`config.mk`:
```
export PLATFORM = asap7
export DESIGN_NAME = mem_burst_ctrl
export DESIGN_NICKNAME = d
export VERILOG_FILES = /design/src/rtl/mem_burst_ctrl.sv
export SDC_FILE = /design/constraint.sdc
export NUM_CORES = 1
export LEC_CHECK = 0
export ABC_AREA = 1
export ABC_CLOCK_PERIOD_IN_PS = 291
export BUFFER_PORTS_ARGS = -buffer_cell BUFx2_ASAP7_75t_R
export CORE_UTILIZATION = 40
export CORNER = TC
export DETAILED_ROUTE_END_ITERATION = 12
export GPL_TIMING_DRIVEN = 1
export PLACE_DENSITY = 0.68
export SKIP_CTS_REPAIR_TIMING = 1
export SLEW_MARGIN = 10
export SYNTH_ARGS = -nofsm -noshare
export SYNTH_HDL_FRONTEND = slang
export SYNTH_SLANG_ARGS = --single-unit
```
`constraint.sdc`:
```
# times in ps, capacitances in fF
create_clock -name clk -period 291 [get_ports clk]
set_input_delay 43.65 -clock clk [delete_from_list [all_inputs] [get_ports clk]]
set_output_delay 43.65 -clock clk [all_outputs]
set_load 0.5 [all_outputs]
```
`src/rtl/mem_burst_ctrl.sv`:
```
// Burst sequencer in front of a single-port memory (mem_para).
// Accepts one burst command at a time, then streams write beats into the
// memory or streams read beats out of it. Addresses wrap modulo DEPTH.
// All memory-side signals are registered; mem_data_out is sampled one
// cycle after mem_addr changes, which covers a registered-read memory.
module mem_burst_ctrl #(
   parameter int ADDR_WIDTH = 3,
   parameter int DATA_WIDTH = 4,
   parameter int DEPTH      = 8
) (
   input  logic                  clk,
   input  logic                  rst,
   input  logic                  cmd_valid,
   output logic                  cmd_ready,
   input  logic                  cmd_write,
   input  logic [ADDR_WIDTH-1:0] cmd_addr,
   input  logic [ADDR_WIDTH:0]   cmd_len,
   input  logic                  wr_valid,
   output logic                  wr_ready,
   input  logic [DATA_WIDTH-1:0] wr_data,
   output logic                  rd_valid,
   input  logic                  rd_ready,
   output logic [DATA_WIDTH-1:0] rd_data,
   output logic [ADDR_WIDTH-1:0] mem_addr,
   output logic [DATA_WIDTH-1:0] mem_data_in,
   output logic                  mem_wr_enable,
   input  logic [DATA_WIDTH-1:0] mem_data_out,
   output logic                  busy,
   output logic                  done,
   output logic                  err
);

   localparam logic [2:0] S_IDLE   = 3'd0;
   localparam logic [2:0] S_WRITE  = 3'd1;
   localparam logic [2:0] S_READ   = 3'd2;
   localparam logic [2:0] S_RDRAIN = 3'd3;
   localparam logic [2:0] S_DONE   = 3'd4;

   // DEPTH widened by one bit so DEPTH == 2**ADDR_WIDTH still compares correctly
   localparam logic [ADDR_WIDTH:0]   DEPTH_W   = (ADDR_WIDTH+1)'(DEPTH);
   localparam logic [ADDR_WIDTH-1:0] LAST_ADDR = ADDR_WIDTH'(DEPTH-1);
   localparam logic [ADDR_WIDTH:0]   LEN_ONE   = (ADDR_WIDTH+1)'(1);

   logic [2:0]            state_reg;
   logic [ADDR_WIDTH-1:0] cur_addr_reg;
   logic [ADDR_WIDTH:0]   remaining_reg;
   logic                  reject_reg;   // the command in DONE was refused
   logic                  settled_reg;  // mem_data_out reflects mem_addr

   logic                  cmd_fire;
   logic                  wr_fire;
   logic                  rd_capture;
   logic [ADDR_WIDTH-1:0] next_addr;

   assign cmd_ready = (state_reg == S_IDLE);
   assign wr_ready  = (state_reg == S_WRITE);
   assign busy      = (state_reg != S_IDLE);
   assign done      = (state_reg == S_DONE);
   assign err       = (state_reg == S_DONE) && reject_reg;

   assign cmd_fire   = cmd_valid && (state_reg == S_IDLE);
   assign wr_fire    = wr_valid && (state_reg == S_WRITE);
   // A new read beat may only be loaded when the output slot is free or being drained
   assign rd_capture = (state_reg == S_READ) && settled_reg && (!rd_valid || rd_ready);
   // Wrap at DEPTH rather than at the natural power-of-two boundary
   assign next_addr  = (cur_addr_reg == LAST_ADDR) ? '0 : cur_addr_reg + ADDR_WIDTH'(1);

   // Burst FSM together with the registered memory and read-beat outputs
   always_ff @(posedge clk) begin
      if (rst) begin
         state_reg     <= S_IDLE;
         cur_addr_reg  <= '0;
         remaining_reg <= '0;
         reject_reg    <= 1'b0;
         settled_reg   <= 1'b0;
         mem_addr      <= '0;
         mem_data_in   <= '0;
         mem_wr_enable <= 1'b0;
         rd_valid      <= 1'b0;
         rd_data       <= '0;
      end else begin
         // The strobe only ever follows an accepted write beat
         mem_wr_enable <= wr_fire;
         case (state_reg)
            S_IDLE: begin
               if (cmd_fire) begin
                  cur_addr_reg  <= cmd_addr;
                  remaining_reg <= cmd_len;
                  reject_reg    <= 1'b0;
                  if (cmd_len == '0) begin
                     state_reg <= S_DONE;
                  end else if ({1'b0, cmd_addr} >= DEPTH_W) begin
                     reject_reg <= 1'b1;
                     state_reg  <= S_DONE;
                  end else if (cmd_write) begin
                     state_reg <= S_WRITE;
                  end else begin
                     mem_addr    <= cmd_addr;
                     settled_reg <= 1'b0;
                     state_reg   <= S_READ;
                  end
               end
            end
            S_WRITE: begin
               if (wr_fire) begin
                  mem_addr      <= cur_addr_reg;
                  mem_data_in   <= wr_data;
                  cur_addr_reg  <= next_addr;
                  remaining_reg <= remaining_reg - LEN_ONE;
                  if (remaining_reg == LEN_ONE) begin
                     state_reg <= S_DONE;
                  end
               end
            end
            S_READ: begin
               if (rd_capture) begin
                  rd_data  <= mem_data_out;
                  rd_valid <= 1'b1;
                  if (remaining_reg > LEN_ONE) begin
                     cur_addr_reg  <= next_addr;
                     mem_addr      <= next_addr;
                     remaining_reg <= remaining_reg - LEN_ONE;
                     settled_reg   <= 1'b0;
                  end else begin
                     state_reg <= S_RDRAIN;
                  end
               end else begin
                  settled_reg <= 1'b1;
                  if (rd_ready) begin
                     rd_valid <= 1'b0;
                  end
               end
            end
            S_RDRAIN: begin
               if (rd_ready) begin
                  rd_valid  <= 1'b0;
                  state_reg <= S_DONE;
               end
            end
            S_DONE: begin
               state_reg <= S_IDLE;
            end
            default: begin
               state_reg <= S_IDLE;
            end
         endcase
      end
   end

endmodule

```
* Word level (Yosys, flattened, before mapping)
Index checks and enable logic that the tools add are counted.
** Operators by class
- $add $sub $neg :: 2
- Multipliers :: 0
- Divide/modulo/power cells :: 0
- $lt $le $gt $ge :: 1
- Eq/ne operators :: 16
- Shifts and indexed selects :: 0
- Multiplexer cells :: 34
- Bitwise operators :: 0
- Reduce and logical (&&, ||, !) cells :: 18
** Operator list (count)
- $mux W3 :: 16
- $pmux W3 S3 :: 2
- $mux W4 :: 4
- $pmux W3 S4 :: 1
- $pmux W4 S3 :: 1
- $ne A2 B2 Y1 const B :: 5
- $reduce_and A5 Y1 :: 2
- $ne A2 B1 Y1 const B :: 4
- $mux W1 :: 7
- $reduce_and A7 Y1 :: 1
- $eq A3 B2 Y1 const B :: 2
- $eq A3 B3 Y1 const B :: 2
- $reduce_and A6 Y1 :: 1
- $reduce_bool A3 Y1 :: 2
- $eq A4 B1 Y1 const B :: 1
- $gt A4 B1 Y1 const B :: 1
- $logic_and A1 B1 Y1 :: 4
- $logic_not A4 Y1 :: 1
- $pmux W1 S2 :: 2
- $reduce_and A2 Y1 :: 2
- $reduce_bool A2 Y1 :: 2
- $sub A4 B1 Y4 const B :: 1
- $add A3 B1 Y3 const B :: 1
- $eq A3 B1 Y1 const B :: 1
- 5 further kinds :: 5
** Storage, ports and cells
- Register bits after elaboration :: 24
- Latch bits :: 0
- Bits in writable memories :: 0
- Memory bits (read-only) :: 0
- Bits of input ports :: 21
- Output and inout port bits :: 18
- Word-level logic and storage cells :: 80
- Memories :: 0

* Depth between registers and ports, before layout
Gate-level depths: netlist (run 1).
- Depth in word-level cells :: 5
- Gate-level depth with buffers :: 9
- Depth with buffers taken out :: 9

* Worst setup path before layout (run 1)
OpenSTA, ideal clock, no wires.
- Path kind :: reg-to-reg
- Start point :: reg state_reg[2]
- End point :: reg cur_addr_reg[0]
- Setup time :: 21.5 ps
- Arrival time :: 249.4 ps
- Data required time :: 269.5 ps
- Slack :: 20.1 ps
- Cell stages (with the launch flop) :: 8
- Clock period less this slack :: 270.9 ps
- Path through :: DFFHQNx1 -> NAND2x2 -> NOR2x2 -> OAI21x1 -> OAI21x1 -> NOR2x2 -> NAND2x1 -> AOI21x1
** On the way
- Word-level cells in the longest chain between the ends :: 5
- Elaborated cells between the ends (all ways) :: 14
** Ends and longest elaborated chain
- from (decl) :: RTL line 44 : logic [2:0] state_reg;
- from (signal assigned) :: RTL line 71 : state_reg <= S_IDLE;
- from (signal assigned) :: RTL line 91 : state_reg <= S_DONE;
- from (signal assigned) :: RTL line 94 : state_reg <= S_DONE;
- $eq A3 B2 Y1 :: RTL line 64, 84
- $logic_and A1 B1 Y1 (2 in a row) :: RTL line 64 : assign rd_capture = (state_reg == S_READ) && settled_reg && (!rd_valid || rd_ready);
- $ne A2 B2 Y1 (no line)
- $reduce_and A5 Y1 (no line)
- to (signal assigned) :: RTL line 87 : cur_addr_reg <= cmd_addr;
- to (signal assigned) :: RTL line 108 : cur_addr_reg <= next_addr;
- to (signal assigned) :: RTL line 120 : cur_addr_reg <= next_addr;
- to (decl) :: RTL line 45 : logic [ADDR_WIDTH-1:0] cur_addr_reg;
Several ways; a longest one is shown, not always the timed one.
A chain may end at the register's enable or synchronous reset.

* Worst setup path in the final report (run 1)
- Start point :: reg state_reg[2]
- End point :: out busy
** On the way
- Word-level cells in the longest chain between the ends :: 1
** Ends and longest elaborated chain
- $reduce_bool A3 Y1 :: RTL line 57 : assign busy = (state_reg != S_IDLE);
- to (decl) :: RTL line 28 : output logic busy,
No other way between the ends.

==> key figures, run 1 <==
Cells and area
  – Fin nets: 271
  – Ant diodes: 0
  – Final cell count without fillers: 305
  – Synth-to-layout area growth: 19.8%
  – Util after Layout: 0.498
  – Share of cells above drive strength 1: 0.353
  – Layout filler cell count: 326

Clock tree
  – CTS tree: built
  – Clock tree buffer depth: 2
  – CTS sink cnt: 24
  – TritonCTS buffer count: 3
  – H-tree levels: 1
  – Clock Tree Root: BUFx2
  – Worst-path clk slew: 47 ps
  – Worst-skew pair later-pin latency: 52 ps

Die
  – Chip width: 9.79 um
  – Row cnt: 28
  – Starting Density: 0.416
  – Die height: 9.79 um
  – Die area: 95.8 sq um
  – I/O pin count: 39
  – Core Region: 58.4 sq um

Routing
  – Via count: 1722
  – Vias per cell: 5.65
  – Drt drc: 0
  – DRT antenna net count: 0
  – Avg WL per Cell: 1.40 um
  – Iter 0 DRT Violations: 4
  – Final WL: 428 um
  – Pre-antenna DRT Iters: 3

Place
  – Post-DP HPWL: 361 um
  – IO buf count: 37
  – GPL Wtd Cong: 0.519
  – Placed Cells: 301

Logic synthesis
  – Seq/Total Area, Yosys: 0.288
  – Leading area contributor after synthesis: DFFHQNx1
  – Top FF cell, synth: DFFHQNx1
  – Syn Nets: 226
  – YS warnings: 1
  – Post-synth top cells: INVx1 (33), NAND2x1 (27), DFFHQNx1 (24), OAI21x1 (24), OA21x2 (18)
  – Asr flop ratio synth: 0
  – Mapped cell area: 24.3 sq um
  – Syn avg cell area: 0.118 sq um
  – Top cell type's share of synthesized area: 0.288
  – Netlist cell types: 27
  – Top cells by area, synth: DFFHQNx1 (29%), OAI21x1 (12%), NAND2x1 (9.7%)
  – Flops & latches, synth: 24
  – Count leader, synth: INVx1
  – Cell count after synthesis: 205

STA
  – RSZ-0062 raised after global routing: no
  – Final Setup Violations: 0
  – Fmax: 3590 MHz
  – Setup_tns: 0 ps
  – Fin crit share: 0.958
  – Headroom to the max-slew limit: 0.748
  – Final min period: 279 ps
  – Fin. Hold Viols: 0
  – Final slew viol count: 0
  – Clk_skew: 5.74 ps
  – Worst Max-Slew Pin Slew: 80.7 ps

Setup path
  – Critical path endpoint category: output pin
  – End of the critical path: busy
  – Worst r2r src: state_reg[2]$_SDFFE_PP0P_
  – Setup CP Type: register to output pin
  – CP Launch Point: state_reg[2]$_SDFFE_PP0P_
  – Worst EP arrival: 235 ps
  – Critical Path Start Type: register
  – Maximum fanout along the worst path: 6
  – R2r setup slk: 15 ps
  – R2R cell count: 7
  – WP data required: 247 ps
  – Reg2reg end: cur_addr_reg[0]$_SDFFE_PP0P_

GRT
  – Pin count of the biggest net entering global routing: 15
  – First-pass GRT wire length: 721 um
  – M3 GRT Util: 0.114
  – M2 Use GR: 0.121
  – Overflow after GRT: 0
  – Global Route M4 Usage: 0.0197
  – Vias in the first global route: 1661
  – Total global routing track utilization: 0.0573
  – GR peak layer: M2

Power and ir drop
  – Part of the power in registers: 0.246
  – Pwr Density: 23900 mW/mm^2
  – Comb pwr share: 0.689
  – Leak: 24.8 nW
  – Total power: 0.696 mW
  – Clock network fraction of design power: 0.065
  – Peak supply drop: 0.00578 V
  – Switching power: 0.349 mW
  – Internal: 0.347 mW
  – Sw frac: 0.501

Outcome
  – Status: complete, no violations

Run
  – MaxCap Viol Count: 0

Min path
  – Hold WC Path Type: input port to register
[kinds of logic after synthesis]
kind of cell,share of synthesized area
buffers and inverters,0.0919
AO/OA/AOI/OAI,0.302
AND/OR/NAND/NOR,0.290
flip-flops,0.288
XOR/XNOR,0.0264
other,0.00180
[routing by layer]
layer | up-vias | routed length (um)
M7 | - | 0
M6 | 0 | 0
M5 | 0 | 23
M4 | 26 | 27
M3 | 70 | 202
M2 | 886 | 175
M1 | 740 | -
[stage by stage]
| step | cell area (sq um) | hold slack, ps | setup slack, ps |
|---|---|---|---|
| after global routing | 29.1 | 2.26 | 2.45 |
| after CTS | 29.1 | 5.19 | 11.5 |
| after detailed placement | 28.8 | 63.6 | 25.7 |
| final | 29.1 | 5.25 | 12.2 |
| after global placement | 28.8 | 62.9 | 27.1 |
| after floorplan | 24.3 | 46.2 | 20.1 |
[final cells by class]
type	count	area [sq um]	area share
multi-input cells	138	15.0	0.516
clock inverters	1	0.0729	0.00251
well taps	56	1.63	0.0562
inverters	36	1.63	0.0562
repair buffers	46	3.48	0.120
clock buffers	3	0.219	0.00752
tie cells	1	0.0437	0.00150
flip-flops and latches	24	7.00	0.241
[critical path, cell delays in order, from the launching register on]
cell and delay, ps:
DFFHQNx1 83, NAND2x2 37, NOR2x2 28, INVx2 14, BUFx2 19
[worst min-delay path by stage]
stage / to / slack [ps] / startpoint / depth (start not counted)
2_1_floorplan: mem_wr_enable$_SDFF_PP0_ / 46 / wr_valid / 1
3_3_place_gp: mem_addr[0]$_SDFFE_PP0P_ / 63 / mem_addr[0]$_SDFFE_PP0P_ / 3
3_5_place_dp: mem_addr[0]$_SDFFE_PP0P_ / 64 / mem_addr[0]$_SDFFE_PP0P_ / 3
4_1_cts: mem_data_in[2]$_SDFFE_PP0P_ / 5 / wr_data[2] / 2
5_1_grt: mem_data_in[1]$_SDFFE_PP0P_ / 2 / wr_data[1] / 2
6_report: rd_data[0]$_SDFFE_PP0P_ / 5 / mem_data_out[0] / 2
[cells in the final DEF (no fill, tap or decap), drive strengths merged, types with 2 or more instances in the layout]
cell / synthesis / layout
BUF: 6 / 49
INV: 36 / 37
NAND2: 29 / 29
OAI21: 24 / 24
DFFHQN: 24 / 24
NOR2: 21 / 21
OA21: 18 / 18
AOI21: 14 / 14
AO21: 7 / 7
NAND3: 6 / 6
AND2: 5 / 5
AND3: 4 / 4
XOR2: 3 / 3
NOR3: 2 / 2
[power by group through the flow]
stage | clock network [mW] | registers (mW) | logic (mW)
floorplan | 0 | 0.169 | 0.417
finish | 0.0452 | 0.171 | 0.480
global route | 0.0486 | 0.173 | 0.505
detailed placement | 0 | 0.176 | 0.482
global placement | 0 | 0.176 | 0.482
CTS | 0.0457 | 0.171 | 0.484
Note: power is estimated with default switching activity, not from simulation.
==> run 2, diff against run 1 <==
--- a/config.mk
+++ b/config.mk
@@ -8,11 +8,11 @@
 export ABC_AREA = 1
 export ABC_CLOCK_PERIOD_IN_PS = 291
 export BUFFER_PORTS_ARGS = -buffer_cell BUFx2_ASAP7_75t_R
-export CORE_UTILIZATION = 40
+export CORE_UTILIZATION = 55
 export CORNER = TC
 export DETAILED_ROUTE_END_ITERATION = 12
 export GPL_TIMING_DRIVEN = 1
-export PLACE_DENSITY = 0.68
+export PLACE_DENSITY = 0.86
 export SKIP_CTS_REPAIR_TIMING = 1
 export SLEW_MARGIN = 10
 export SYNTH_ARGS = -nofsm -noshare
==> run 2 against run 1 <==
First-iteration DRC count rose to 7.0 times the previous value. Clock power fell by 3%. Final cell count fell by 2.6%. Global-route usage rose by 1.7 points. Largest cell class unchanged. Design area fell by 0.80%. Wire length fell by 2.1%. Power barely moved. Highest routed layer unchanged. Worst hold slack improved by 0.65 ps. Critical path depth did not move. Non-clock buffer count did not move.
==> key figures, run 2 (same netlist as run 1, synthesis figures left out) <==
Cells and area
  – Synth-to-layout area growth: 18.9% (was 19.8%)
  – Ant diodes: 0 (unchanged)
  – Layout filler cell count: 260 (was 326)
  – Area of the multi-input gates: 15.0 sq um (unchanged)
  – Most common cell after layout, fill and taps aside: BUFx2 (unchanged)
  – Most frequent cells in the layout: BUFx2 (40), INVx1 (33), NAND2x1 (27), OAI21x1 (24), DFFHQNx1 (24) (unchanged)
  – Sequential cell area: 7.00 sq um (unchanged)
  – Util after Layout: 0.676 (was 0.498)
  – Share of cells above drive strength 1: 0.353 (unchanged)
  – Fin nets: 271 (unchanged)

Setup path
  – CP max stage cell: DFFHQNx1 (unchanged)
  – Reg2reg end: cur_addr_reg[1]$_SDFFE_PP0P_ (was cur_addr_reg[0]$_SDFFE_PP0P_)
  – R2R cell count: 7 (unchanged)
  – Worst r2r src: state_reg[2]$_SDFFE_PP0P_ (unchanged)
  – CP Launch Point: state_reg[2]$_SDFFE_PP0P_ (unchanged)
  – Setup CP Type: register to output pin (unchanged)
  – End of the critical path: busy (unchanged)
  – Critical path endpoint category: output pin (unchanged)
  – Critical path buffers and inverters: 2 (unchanged)
  – Critical path depth: 4 (unchanged)
  – WP data required: 247 ps (about the same)
  – Crit path cell chain: NAND2x2 -> NOR2x2 -> INVx2 -> BUFx2 (unchanged)
  – Worst EP arrival: 233 ps (was 235 ps)
  – Maximum fanout along the worst path: 6 (unchanged)
  – Critical Path Start Type: register (unchanged)
  – CP peak stage delay: 82 ps (was 83 ps)
  – Family with the most delay on the worst path: flip-flops (unchanged)
  – R2r setup slk: 19 ps (was 15 ps)

Clock tree
  – Worst-skew pair later-pin latency: 51 ps (was 52 ps)
  – H-tree levels: 1 (unchanged)
  – CTS tree: built (unchanged)
  – Clock Tree Root: BUFx2 (unchanged)
  – Worst-path clk slew: 42 ps (was 47 ps)
  – TritonCTS buffer count: 3 (unchanged)
  – Clock tree buffer depth: 2 (unchanged)
  – CTS sink cnt: 24 (unchanged)

Routing
  – Vias per cell: 5.96 (was 5.65)
  – Via count: 1769 (was 1722)
  – Final WL: 419 um (was 428 um)
  – Iter 0 DRT Violations: 28 (was 4)
  – Drt drc: 0 (unchanged)
  – Avg WL per Cell: 1.41 um (was 1.40 um)
  – Pre-antenna DRT Iters: 2 (was 3)
  – DRT antenna net count: 0 (unchanged)

Die
  – Row cnt: 24 (was 28)
  – Die height: 8.64 um (was 9.79 um)
  – Die area: 74.7 sq um (was 95.8 sq um)
  – Chip width: 8.64 um (was 9.79 um)
  – Starting Density: 0.568 (was 0.416)
  – I/O pin count: 39 (unchanged)
  – Core Region: 42.7 sq um (was 58.4 sq um)

Power and ir drop
  – Pwr Density: 24100 mW/mm^2 (was 23900 mW/mm^2)
  – Comb pwr share: 0.695 (was 0.689)
  – Clock network fraction of design power: 0.063 (was 0.065)
  – Switching power: 0.348 mW (was 0.349 mW)
  – Leak: 24.8 nW (unchanged)
  – Part of the power in registers: 0.243 (was 0.246)
  – Internal: 0.347 mW (about the same)
  – Peak supply drop: 0.00477 V (was 0.00578 V)
  – Sw frac: 0.501 (about the same)

STA
  – Worst Max-Slew Pin Slew: 82.8 ps (was 80.7 ps)
  – Fin. Hold Viols: 0 (unchanged)
  – Fmax: 3610 MHz (was 3590 MHz)
  – Headroom to the max-slew limit: 0.741 (was 0.748)
  – Clk_skew: 4.25 ps (was 5.74 ps)
  – Setup_tns: 0 ps (unchanged)
  – Fin crit share: 0.951 (was 0.958)
  – Final min period: 277 ps (was 279 ps)
  – RSZ-0062 raised after global routing: no (unchanged)
  – Final Setup Violations: 0 (unchanged)
  – Final slew viol count: 0 (unchanged)

Run
  – MaxCap Viol Count: 0 (unchanged)

GRT
  – First-pass GRT wire length: 742 um (was 721 um)
  – Total global routing track utilization: 0.0744 (was 0.0573)
  – Vias in the first global route: 1730 (was 1661)
  – Pin count of the biggest net entering global routing: 15 (unchanged)
  – Overflow after GRT: 0 (unchanged)

Min path
  – Hold WC Path Type: input port to register (unchanged)
  – Worst Hold Launch: wr_valid (was mem_data_out[0])

Place
  – Post-DP HPWL: 351 um (was 361 um)
  – IO buf count: 37 (unchanged)
  – GPL Wtd Cong: 0.500 (was 0.519)

Outcome
  – Status: complete, no violations (unchanged)
[run 2: worst min-delay path by stage]
stage | end | slack [ps] | depth (start not counted)
CTS | mem_wr_enable$_SDFF_PP0_ | 5 | 2
floorplan | mem_wr_enable$_SDFF_PP0_ | 46 | 1
detailed placement | mem_addr[1]$_SDFFE_PP0P_ | 64 | 3
global route | rd_data[3]$_SDFFE_PP0P_ | 3 | 2
global placement | mem_addr[0]$_SDFFE_PP0P_ | 63 | 3
finish | mem_wr_enable$_SDFF_PP0_ | 6 | 2
[run 2: power by group through the flow]
stage	registers, mW	clock network (mW)	logic, mW
after global placement	0.174	0	0.481
after detailed placement	0.174	0	0.484
final	0.169	0.0437	0.483
after floorplan	0.169	0	0.417
after global routing	0.170	0.0464	0.509
after CTS	0.169	0.0444	0.486
[run 2: layout make-up]
cell class / instances / area share
tap: 48 / 0.0485
tie: 1 / 0.00152
sequential: 24 / 0.243
clock buffer: 3 / 0.00758
multi-input combinational: 138 / 0.520
timing repair buffer: 46 / 0.121
inverter: 36 / 0.0566
clock inverter: 1 / 0.00253
[run 2: stage by stage]
stage | cell area (sq um) | power, mW | hold WS (ps) | setup WS [ps] | cells
global placement | 28.5 | 0.654 | 63.2 | 29.2 | 293
global route | 28.8 | 0.725 | 3.35 | 6.07 | 297
detailed placement | 28.5 | 0.659 | 63.7 | 26.0 | 293
finish | 28.8 | 0.695 | 5.89 | 14.3 | 297
CTS | 28.8 | 0.699 | 5.11 | 14.8 | 297
floorplan | 24.3 | 0.587 | 46.2 | 20.1 | 205
[run 2: metal layers]
layer	track usage	wire length, um
M2	0.167	172
M3	0.149	198
M4	0.0196	30
M5	0.0245	17
M6	0	0
M7	0	0
==> run 3, diff against run 2 <==
--- a/config.mk
+++ b/config.mk
@@ -5,10 +5,9 @@
 export SDC_FILE = /design/constraint.sdc
 export NUM_CORES = 1
 export LEC_CHECK = 0
-export ABC_AREA = 1
 export ABC_CLOCK_PERIOD_IN_PS = 291
 export BUFFER_PORTS_ARGS = -buffer_cell BUFx2_ASAP7_75t_R
-export CORE_UTILIZATION = 55
+export CORE_UTILIZATION = 54
 export CORNER = TC
 export DETAILED_ROUTE_END_ITERATION = 12
 export GPL_TIMING_DRIVEN = 1
==> run 3 against run 2 <==
Via count fell by 3.4%. Synthesized cell count fell by 11%. Critical path depth unchanged. Critical path type unchanged. Highest routed layer unchanged.
==> key figures, run 3 <==
Routing
  – Avg WL per Cell: 1.51 um (was 1.41 um)
  – M2 WL: 150 um (was 172 um)
  – Pre-antenna DRT Iters: 4 (was 2)
  – Drt drc: 0 (unchanged)
  – DRT antenna net count: 0 (unchanged)
  – Final WL: 404 um (was 419 um)
  – Via count: 1709 (was 1769)
  – M4 wire len: 50 um (was 30 um)
  – Vias per cell: 6.40 (was 5.96)
  – M3 WL: 178 um (was 198 um)
  – Iter 0 DRT Violations: 50 (was 28)

STA
  – Final WS setup: 13.4 ps (was 14.3 ps)
  – Clk_skew: 5.19 ps (was 4.25 ps)
  – Setup_tns: 0 ps (unchanged)
  – Min Hold Slack: 14.4 ps (was 5.89 ps)
  – Final min period: 278 ps (was 277 ps)
  – Worst Max-Slew Pin Slew: 83.1 ps (was 82.8 ps)
  – RSZ-0062 raised after global routing: no (unchanged)
  – Fin crit share: 0.954 (was 0.951)
  – Final Setup Violations: 0 (unchanged)
  – Final slew viol count: 0 (unchanged)
  – Fin. Hold Viols: 0 (unchanged)
  – Headroom to the max-slew limit: 0.740 (was 0.741)
  – Fmax: 3600 MHz (was 3610 MHz)

Place
  – IO buf count: 37 (unchanged)
  – DP Worst Slack: 15.0 ps (was 26.0 ps)
  – GPL Wtd Cong: 0.528 (was 0.500)
  – Post-DP HPWL: 325 um (was 351 um)

GRT
  – M2 Use GR: 0.170 (was 0.167)
  – Pin count of the biggest net entering global routing: 15 (unchanged)
  – Vias in the first global route: 1608 (was 1730)
  – Global Route M4 Usage: 0.0236 (was 0.0196)
  – Overflow after GRT: 0 (unchanged)
  – M3 GRT Util: 0.141 (was 0.149)
  – Total global routing track utilization: 0.0752 (was 0.0744)
  – First-pass GRT wire length: 668 um (was 742 um)
  – GR peak layer: M2 (unchanged)

Clock tree
  – Worst-skew pair later-pin latency: 50 ps (was 51 ps)
  – TritonCTS buffer count: 3 (unchanged)
  – CTS tree: built (unchanged)
  – Clock Tree Root: BUFx2 (unchanged)
  – H-tree levels: 1 (unchanged)
  – Clock tree buffer depth: 2 (unchanged)
  – Worst-path clk slew: 42 ps (about the same)
  – CTS sink cnt: 24 (unchanged)

Min path
  – Hold WC Path Type: input port to register (unchanged)

Logic synthesis
  – Flops & latches, synth: 24 (unchanged)
  – YS warnings: 1 (unchanged)
  – Post-synth top cells: INVx1 (27), DFFHQNx1 (24), NAND2x1 (21) (was INVx1 (33), NAND2x1 (27), DFFHQNx1 (24), OAI21x1 (24), OA21x2 (18))
  – Cell count after synthesis: 182 (was 205)
  – Mapped cell area: 21.6 sq um (was 24.3 sq um)
  – Top cell type's share of synthesized area: 0.323 (was 0.288)
  – Syn Nets: 203 (was 226)
  – Top cells by area, synth: DFFHQNx1 (32%), OA211x2 (8.6%), NAND2x1 (8.5%) (was DFFHQNx1 (29%), OAI21x1 (12%), NAND2x1 (9.7%))
  – Asr flop ratio synth: 0 (unchanged)
  – Seq/Total Area, Yosys: 0.323 (was 0.288)
  – Netlist cell types: 32 (was 27)
  – Top FF cell, synth: DFFHQNx1 (unchanged)
  – Count leader, synth: INVx1 (unchanged)
  – Leading area contributor after synthesis: DFFHQNx1 (unchanged)
  – Syn avg cell area: 0.119 sq um (was 0.118 sq um)

Die
  – Row cnt: 23 (was 24)
  – Chip width: 8.33 um (was 8.64 um)
  – Die height: 8.33 um (was 8.64 um)
  – Die area: 69.4 sq um (was 74.7 sq um)
  – I/O pin count: 39 (unchanged)
  – Core Region: 38.9 sq um (was 42.7 sq um)
  – Starting Density: 0.556 (was 0.568)

Setup path
  – Setup CP Type: register to output pin (unchanged)
  – Maximum fanout along the worst path: 8 (was 6)
  – Critical path endpoint category: output pin (unchanged)
  – Worst EP arrival: 234 ps (was 233 ps)
  – Critical Path Start Type: register (unchanged)
  – R2r setup slk: 14 ps (was 19 ps)
  – WP data required: 247 ps (about the same)

Run
  – MaxCap Viol Count: 0 (unchanged)

Outcome
  – Status: complete, no violations (unchanged)

Cells and area
  – Most common cell after layout, fill and taps aside: BUFx2 (unchanged)
  – Synth-to-layout area growth: 18.7% (was 18.9%)
  – Share of cells above drive strength 1: 0.407 (was 0.353)
  – Fin nets: 243 (was 271)
  – Ant diodes: 0 (unchanged)
  – Most frequent cells in the layout: BUFx2 (40), INVx1 (27), DFFHQNx1 (23), NAND2x1 (21), AO21x1 (19) (was BUFx2 (40), INVx1 (33), NAND2x1 (27), OAI21x1 (24), DFFHQNx1 (24))

Power and ir drop
  – Total power: 0.604 mW (was 0.695 mW)
  – Peak supply drop: 0.00832 V (was 0.00477 V)
  – Leak: 22.5 nW (was 24.8 nW)
  – Pwr Density: 23500 mW/mm^2 (was 24100 mW/mm^2)
[run 3: changes by cell type in the layout (fill, tap and decap cells not counted), moves of 5 or more]
| cell | before | now |
|---|---|---|
| NOR2x1 | 17 | 8 |
| AOI21x1 | 14 | 4 |
| OA211x2 | 0 | 16 |
| AO21x1 | 7 | 19 |
| OAI21x1 | 24 | 0 |
| OR3x1 | 0 | 5 |
| INVx1 | 33 | 27 |
| NAND3x1 | 6 | 1 |
| NAND2x1 | 27 | 21 |
| OA21x2 | 18 | 6 |
[run 3: layer usage]
layer | share of wire | vias up
M3 | 0.44 | 118
M7 | 0 | -
M2 | 0.37 | 866
M6 | 0 | 0
M1 | - | 697
M5 | 0.059 | 0
M4 | 0.12 | 28
[run 3: through the flow]
step,area (sq um),instances,util
global route,25.7,267,0.660
detailed placement,25.4,263,0.653
global placement,25.4,263,0.653
floorplan,21.6,182,-
finish,25.7,267,0.660
CTS,25.7,267,0.660
[run 3: path summary, 6_finish.rpt]
check / startpoint / cells past startpoint / end
setup / recovery: state_reg[0]$_SDFFE_PP0P_ / 4 / cmd_ready
hold / removal: rst / 2 / cur_addr_reg[1]$_SDFFE_PP0P_
setup reg to reg: state_reg[2]$_SDFFE_PP0P_ / 6 / mem_addr[0]$_SDFFE_PP0P_
hold reg to reg: remaining_reg[3]$_SDFFE_PP0P_ / 1 / remaining_reg[3]$_SDFFE_PP0P_
[run 3: cell families (layout without fill, tap and decap cells)]
logic type	after synthesis	in the layout	synth area share
simple gates	60	60	0.257
compound gates	56	56	0.292
buf+inv	38	77	0.103
flops	24	24	0.323
xor+xnor	3	3	0.0222
other cells	1	1	0.00202
[run 3: where the power goes]
| group | internal [mW] | total (mW) | leakage (nW) | switching (mW) |
|---|---|---|---|---|
| clock | 0.0122 | 0.0431 | 0.281 | 0.0309 |
| sequential | 0.150 | 0.181 | 5.40 | 0.0311 |
| combinational | 0.190 | 0.380 | 16.9 | 0.190 |
| total | 0.352 | 0.604 | 22.5 | 0.252 |
[run 3: worst max-delay path, stage by stage, from the launching register on]
cell and delay (ps):
DFFHQNx1 87, AND2x4 38, NAND2x1 21, INVx2 15, BUFx2 21
[run 3: cell type report]
type                            instances  area (sq um)
Clock inverter                          1        0.0729
Inverter                               28          1.24
Multi-Input combinational cell        119          12.4
Fill cell                             219          13.2
Sequential cell                        24          7.01
Clock buffer                            3         0.219
Tie cell                                1        0.0437
Timing Repair Buffer                   45          3.40
Tap cell                               46          1.34
